### src/rtl/lpc_residual_decoder.sv
// lpc_residual_decoder: LPC synthesis filter, decode-side inverse of the residual encoder.
//   Loads up to MAX_ORDER quantised coefficients, passes M warm-up samples verbatim,
//   then rebuilds each sample as residual + (sum qlp[j]*s[n-1-j]) >>> shift with one serial MAC.
// Ports: iClock/iReset (sync, active-high), iEnable (freeze when low),
//   iLoad/iM/iShift/iCoeff (coefficient load), iValid/iResidual/oReady (input handshake),
//   oSample/oValid (reconstructed sample pulse), oFrameDone (last sample of a frame).
module lpc_residual_decoder #(
  parameter int MAX_ORDER  = 12,
  parameter int DATA_W     = 16,
  parameter int COEFF_W    = 12,
  parameter int ACC_W      = 40,
  parameter int BLOCK_SIZE = 4096
) (
  input  logic                      iClock,
  input  logic                      iReset,
  input  logic                      iEnable,
  input  logic                      iLoad,
  input  logic [3:0]                iM,
  input  logic [4:0]                iShift,
  input  logic signed [COEFF_W-1:0] iCoeff,
  input  logic                      iValid,
  input  logic signed [DATA_W-1:0]  iResidual,
  output logic                      oReady,
  output logic signed [DATA_W-1:0]  oSample,
  output logic                      oValid,
  output logic                      oFrameDone
);

  localparam int TAP_W  = $clog2(MAX_ORDER + 1);
  localparam int CNT_W  = $clog2(BLOCK_SIZE);
  localparam int PROD_W = DATA_W + COEFF_W;

  typedef enum logic [2:0] {
    S_IDLE,
    S_LOAD,
    S_WARMUP,
    S_WAIT,
    S_MAC
  } state_t;

  state_t                     state_q;
  logic [TAP_W-1:0]           m_q;
  logic [4:0]                 shift_q;
  logic [TAP_W-1:0]           lcnt_q;
  logic [TAP_W-1:0]           wcnt_q;
  logic [TAP_W-1:0]           tap_q;
  logic signed [ACC_W-1:0]    acc_q;
  logic signed [DATA_W-1:0]   res_q;
  logic [CNT_W-1:0]           out_cnt_q;
  logic signed [DATA_W-1:0]   sample_q;
  logic                       valid_q;
  logic                       done_q;
  logic signed [COEFF_W-1:0]  coeff_q [MAX_ORDER];
  // hist_q[0] is the most recent sample s[n-1]
  logic signed [DATA_W-1:0]   hist_q  [MAX_ORDER];

  logic                       accept;
  logic [TAP_W-1:0]           m_clamp;
  logic signed [PROD_W-1:0]   prod_d;
  logic signed [ACC_W-1:0]    acc_d;
  logic signed [DATA_W-1:0]   sample_d;
  logic                       last_tap;
  logic                       out_fire;
  logic signed [DATA_W-1:0]   out_data;
  logic                       frame_last;

  assign oReady     = iEnable & ((state_q == S_WARMUP) | (state_q == S_WAIT));
  assign oValid     = iEnable & valid_q;
  assign oFrameDone = iEnable & done_q;
  assign oSample    = sample_q;
  assign accept     = iValid & oReady;

  always_comb begin
    m_clamp    = (int'(iM) > MAX_ORDER) ? TAP_W'(MAX_ORDER) : TAP_W'(iM);
    prod_d     = PROD_W'(coeff_q[tap_q]) * PROD_W'(hist_q[tap_q]);
    acc_d      = acc_q + ACC_W'(prod_d);
    // Final tap is folded in combinationally so the result registers on the last MAC edge.
    sample_d   = DATA_W'((acc_d >>> shift_q) + ACC_W'(res_q));
    last_tap   = (tap_q == m_q - TAP_W'(1));
    out_fire   = ((state_q == S_WARMUP) & accept) |
                 ((state_q == S_WAIT) & accept & (m_q == '0)) |
                 ((state_q == S_MAC) & last_tap);
    out_data   = (state_q == S_MAC) ? sample_d : iResidual;
    frame_last = out_fire & (out_cnt_q == CNT_W'(BLOCK_SIZE - 1));
  end

  always_ff @(posedge iClock) begin
    if (iReset) begin
      state_q   <= S_IDLE;
      m_q       <= '0;
      shift_q   <= '0;
      lcnt_q    <= '0;
      wcnt_q    <= '0;
      tap_q     <= '0;
      acc_q     <= '0;
      res_q     <= '0;
      out_cnt_q <= '0;
      sample_q  <= '0;
      valid_q   <= 1'b0;
      done_q    <= 1'b0;
      for (int i = 0; i < MAX_ORDER; i++) begin
        coeff_q[i] <= '0;
        hist_q[i]  <= '0;
      end
    end else if (iEnable) begin
      valid_q <= 1'b0;
      done_q  <= 1'b0;

      case (state_q)
        S_IDLE: begin
          if (iLoad) begin
            m_q        <= m_clamp;
            shift_q    <= iShift;
            coeff_q[0] <= iCoeff;
            lcnt_q     <= TAP_W'(1);
            wcnt_q     <= '0;
            if (m_clamp == '0)             state_q <= S_WAIT;
            else if (m_clamp == TAP_W'(1)) state_q <= S_WARMUP;
            else                           state_q <= S_LOAD;
          end
        end
        S_LOAD: begin
          if (iLoad) begin
            coeff_q[lcnt_q] <= iCoeff;
            lcnt_q          <= lcnt_q + TAP_W'(1);
            if (lcnt_q == m_q - TAP_W'(1)) state_q <= S_WARMUP;
          end
        end
        S_WARMUP: begin
          if (accept) begin
            wcnt_q <= wcnt_q + TAP_W'(1);
            if (wcnt_q == m_q - TAP_W'(1)) state_q <= S_WAIT;
          end
        end
        S_WAIT: begin
          if (accept) begin
            res_q <= iResidual;
            acc_q <= '0;
            tap_q <= '0;
            if (m_q != '0) state_q <= S_MAC;
          end
        end
        S_MAC: begin
          acc_q <= acc_d;
          tap_q <= tap_q + TAP_W'(1);
          if (last_tap) begin
            acc_q   <= '0;
            state_q <= S_WAIT;
          end
        end
        default: state_q <= S_IDLE;
      endcase

      if (out_fire) begin
        sample_q  <= out_data;
        valid_q   <= 1'b1;
        out_cnt_q <= out_cnt_q + CNT_W'(1);
        hist_q[0] <= out_data;
        for (int i = 1; i < MAX_ORDER; i++) hist_q[i] <= hist_q[i-1];
      end

      // End of frame overrides the normal next state: a fresh load is required.
      if (frame_last) begin
        done_q    <= 1'b1;
        state_q   <= S_IDLE;
        out_cnt_q <= '0;
        lcnt_q    <= '0;
        wcnt_q    <= '0;
        tap_q     <= '0;
        acc_q     <= '0;
        for (int i = 0; i < MAX_ORDER; i++) hist_q[i] <= '0;
      end
    end
  end

endmodule

### config.mk
export PLATFORM = asap7
export DESIGN_NAME = lpc_residual_decoder
export DESIGN_NICKNAME = d
export VERILOG_FILES = /design/src/rtl/lpc_residual_decoder.sv
export SDC_FILE = /design/constraint.sdc
export NUM_CORES = 2
export LEC_CHECK = 0
export BUFFER_PORTS_ARGS = -buffer_cell BUFx4_ASAP7_75t_R
export CAP_MARGIN = 20
export CORE_UTILIZATION = 50
export CORNER = TC
export CTS_CLUSTER_SIZE = 10
export DETAILED_ROUTE_END_ITERATION = 12
export GPL_ROUTABILITY_DRIVEN = 0
export HOLD_SLACK_MARGIN = 12.0
export PLACE_DENSITY_LB_ADDON = 0.2
export SKIP_LAST_GASP = 1
export SLEW_MARGIN = 20
export SYNTH_ARGS = -nofsm -noshare
export SYNTH_HDL_FRONTEND = slang
export SYNTH_SLANG_ARGS = --single-unit
### constraint.sdc
# times in ps, capacitances in fF
create_clock -name iClock -period 4780 [get_ports iClock]
set_clock_uncertainty 20 [all_clocks]
set_input_delay 0 -clock iClock [delete_from_list [all_inputs] [get_ports iClock]]
set_output_delay 0 -clock iClock [all_outputs]
set_load 5 [all_outputs]
Yosys cells after proc, flatten, opt, wreduce, memory -nomap -nowiden
Memories as Yosys holds them, arrays and structs flattened. A register that Yosys moved wholly into a read port is not among the register bits. Index checks and enable logic that the tools add are counted.

Output and inout bits: 19. Memory bits (writable): 336. Bits of input ports: 42. Memories: 2. Word-level logic and storage cells: 177. Flip-flop bits (word level): 110.

Reductions and logical operators: 17. Bitwise operators: 37. Add/sub/neg operators: 7. Multipliers: 1. Eq/ne operators: 17. Mux-type cells: 82. Shift-type cells: 1. Order comparisons: 1.

Memories: hist_q (words 12, bits a word 16, read ports 12, clocked after memory_dff 1, wr ports 12, RTL line 55) `logic signed [DATA_W-1:0] hist_q [MAX_ORDER];`; coeff_q (words 12, bits a word 12, read ports 1, clocked after memory_dff 1, wr ports 12, RTL line 53) `logic signed [COEFF_W-1:0] coeff_q [MAX_ORDER];`.

Operator list (count): 16-bit 2-to-1 mux (25); 40-bit 2-to-1 mux (3); 40-bit case mux with 2 select lines (1); 4-bit 2-to-1 mux (14); 12-bit 2-to-1 mux (4); 40-bit by 28-bit adder with 40-bit output (1); 40-bit by 5-bit >>> shifter with 16-bit output (1); 12-bit by 16-bit multiplier with 28-bit output (1); 1-bit bitwise OR (28); 3-bit 2-to-1 mux (9); 4-bit case mux with 2 select lines (3); 1-bit 2-to-1 mux (20); 3-bit inequality test, second input constant (6); 16-bit adder (1); 3-bit case mux with 5 select lines (1); 12-bit by 1-bit adder with 12-bit output, second input constant (1); 4-bit by 1-bit adder with 4-bit output, second input constant (3); 12-bit equality test, second input constant (1); 4-bit equality test (3); 12-bit OR reduction (1); 1-bit AND (9); 3-bit AND reduction (3); 9-bit AND reduction (1); 3-bit nonzero test (3); other kinds (14) (20).

Depth between registers and ports, before layout
Word-level depth: 14. Gate-level depth with buffers: 49. Gate-level depth less buffers: 41.

Worst setup path before layout
No wires, ideal clock.

Path kind: register -> register. Start point: register with a tool-made name. End point: register sample_q[10] (netlist: oSample[10]). Buffers on the path: 11. Required time: 4739.6 ps. Arrival: 1572.8 ps. Cell stages (with the launch flop): 46. Path slack: 3166.8 ps. Path through: DFFHQNx1 -> BUFx3 -> BUFx6f -> BUFx3 -> BUFx3 -> BUFx2 -> BUFx2 -> BUFx2 -> BUFx2 -> NAND2x1 -> OA211x2 -> OR3x1 -> AO32x1 -> BUFx2 -> NAND2x1 -> FAx1 -> INVx1 -> FAx1 -> (+10 left out) -> BUFx6f -> AO21x1 -> BUFx3 -> OR4x1 -> NAND3x1 -> OA222x2 -> AND3x1 -> AO221x1 -> AO211x2 -> INVx1 -> FAx1 -> AOI21x1 -> OA221x2 -> AOI211x1 -> OA21x2 -> XNOR2x2 -> NAND2x1 -> AO32x1.

RTL lines: end signal: assignment (RTL line 155) `sample_q <= out_data;`; end: declaration (RTL line 50) `logic signed [DATA_W-1:0] sample_q;`.

==> flow_metrics.tcl <==
set metrics [dict create \
    numCtsBuffers 56 \
    cts_sinks 498 \
    fp.dieW_um 36.06 \
    postCtsSetupBuffers 0 \
    rsz0062_at_grt "no" \
    clk_pin_slew_ps 12 \
    area_growth_pct 6.335 \
    final_nets 5041 \
    synth.largest_area_cell "DFFHQNx1" \
    avgSynthCellArea_um2 0.1240 \
    setup_violations 0 \
    fp.coreArea_mm2 0.001148 \
    synth_area_um2 580.2 \
    clock.fmax_mhz 519.2 \
    grt_pass1_wl_um 21890 \
    crit_path_top_delay_cell "FAx1" \
    period_needed_ps 1926 \
    hold_violations 0 \
    synth_top_area_share_pct 25.03 \
    ys_types 50 \
    crit_fanout 91 \
    track_usage_pct 13.14 \
    hpwl_um 10040 \
    leakage_nw 619.1 \
    insertion_delay_ps 115 \
    max-cap-violations 0 \
    slew_violations 48 \
    drc 0 \
    ys_warn_count 5 \
    cp_common_cell "FAx1" \
    violations "slew limit" \
    synth_cells 4678 \
    p_per_area_mw_per_mm2 538.9 \
    cts_tree "built" \
    grt_max_degree 92 \
    ys.flop_type "DFFHQNx1" \
    startpoint_type "register" \
    synth_nets 4922 \
    ant_nets 0 \
    critPathBufInv 6 \
    period_share_pct 40.29 \
    detail_route.vias_per_cell 8.507 \
    drt-total-wl_um 14540 \
    path_class "register to register" \
    slowest_delay_ps 199 \
    diodes 0 \
    peakVddDrop_uv 406.1 \
    status "finished, violations left" \
    ys_ff_latch 498 \
    portBuffers 60 \
    ys_async_sr_fraction_pct 0 \
    fill_cells 6003 \
    arrival_ps 1995 \
    cp-end-kind "register" \
    synth_area_leaders "DFFHQNx1 25%, FAx1 7.1%, NAND2x1 5.1%" \
    first_pass_iters 4 \
    wl_per_cell_um 2.826 \
    clockBufferDepth 3 \
    p_total_mw 0.3324 \
    htreeDepth 2 \
    max-slew-margin-rel_pct -11.66 \
    ys_seq_area_share_pct 25.03 \
    num_io_pins 61 \
    cpLargestDelayFamily "compound AO/OA/AOI/OAI gates" \
    required_ps 4850 \
    tns_ps 0 \
    die_h_um 36.06 \
    drive_above_1_share_pct 35.84 \
    r2r_slack_ps 2854 \
    rows 125 \
    drtIter0Drc 1210 \
    hold_class "primary input to register" \
    dieArea_mm2 0.001301 \
    cts_root_buf "BUFx8" \
    worst_slew_pin_slew_ps 357.3 \
    grt_overflow_total 0 \
    num_vias 43780 \
    grt_pass1_vias 38730 \
    start_util_pct 50.53 \
]
-- flip-flops by register name, indices dropped and copies added, names as in the netlist, 3 cells and up, named ones only --
signal     cells
shift_q        5
hist_q       192
m_q            4
tap_q          4
out_cnt_q     12
coeff_q      192
wcnt_q         4
acc_q         40
res_q         16
oSample       16
state_q        3
lcnt_q         4
-- synthesized netlist by cell type (20+ instances only) --
cell	instances
AO221x1	24
NOR2x1	181
AND3x1	118
OA31x2	23
OR3x1	153
AOI211x1	37
NAND2x1	338
AO211x2	20
AOI21x1	68
NAND3x1	25
MAJx2	30
OAI22x1	197
BUFx2	314
INVx1	535
FAx1	202
AO21x1	295
NOR3x1	20
XOR2x2	64
XNOR2x2	165
OAI21x1	140
AO32x1	92
OR4x1	55
OA21x2	231
AND4x1	57
OA211x2	238
AND2x2	323
DFFHQNx1	498
OR2x2	81
-- per-stage QoR --
| stage | setup slack, ps | instance area [µm²] | hold slack, ps | std cells | utilization, % |
|---|---|---|---|---|---|
| after floorplan | 3167 | 580.2 | -11.80 | 4678 | - |
| after global placement | 2929 | 573.4 | 24.68 | 4750 | 49.94 |
| after detailed placement | 2908 | 573.4 | 24.79 | 4750 | 49.94 |
| after CTS | 2891 | 616.9 | 12.03 | 5146 | 53.73 |
| after global routing | 2794 | 616.9 | 14.61 | 5146 | 53.73 |
| final | 2854 | 616.9 | 21.38 | 5146 | 53.73 |
-- final timing paths --
kind | endpoint | startpoint | cells past startpoint
max | hist_q[0][8]$_SDFFCE_PP0P_ | register | 35
min | m_q[2]$_SDFFE_PP0P_ | iM[2] | 8
max reg2reg | hist_q[0][8]$_SDFFCE_PP0P_ | register | 35
min reg2reg | hist_q[9][7]$_SDFFCE_PP0P_ | hist_q[8][7]$_SDFFCE_PP0P_ | 1
-- kinds of logic after synthesis --
logic type	after synthesis	share of synthesized area, %
and+or+nand+nor	1385	21.95
AOI/OAI and AO/OA	1445	30.11
buffers and inverters	882	8.587
adders and majority gates	232	7.785
xor gates and xnor gates	236	6.541
DFF	498	25.03
-- placed cells by master, fill, tap and decap left out, types with 197 or more instances in the layout --
cell	synthesis	layout
AO21x1	295	294
OA211x2	238	238
AND2x2	323	323
DFFHQNx1	498	493
OAI22x1	197	197
FAx1	202	202
NAND2x1	338	338
BUFx2	314	334
INVx1	535	532
OA21x2	231	231
-- tightest hold or removal path, stage by stage --
cell     delay (ps)
BUFx2            13
BUFx2            16
BUFx2            16
BUFx4            21
BUFx2            17
BUFx2            20
OA211x2          26
BUFx2            17
-- area by class of cell --
type / count / area [µm²] / area share (%)
Inverter: 537 / 23.58 / 3.821
Timing Repair Buffer: 406 / 32.28 / 5.232
Multi-Input combinational cell: 3298 / 385.2 / 62.43
Clock inverter: 4 / 1.604 / 0.2600
Clock buffer: 90 / 19.89 / 3.224
Sequential cell: 498 / 145.3 / 23.55
Tap cell: 313 / 9.127 / 1.479
-- report_power, final --
group	internal [mW]	switching, mW	total, mW	leakage [nW]
Clock	0.0857	0.0548	0.141	31.4
Combinational	0.0281	0.0362	0.0648	479
Sequential	0.125	0.00150	0.127	109
Total	0.239	0.0925	0.332	619
-- repair_timing --
item,in CTS,in global routing
hold endpoints to repair,322,0
hold buffers,302,0
gates resized for setup,0,0
-- metal layers --
layer  global-route usage, %  routed length (µm)  up-vias  share of wire [%]
M7                         0                   0        -                  0
M6                         0                   0        0                  0
M5                     1.982                 306        2                2.1
M4                     3.474                1626      221                 11
M3                     27.18                7229     2785                 50
M1                         -                   -    15990                  -
M2                     31.11                5381    24790                 37
Power figures use the tool's default switching activity.
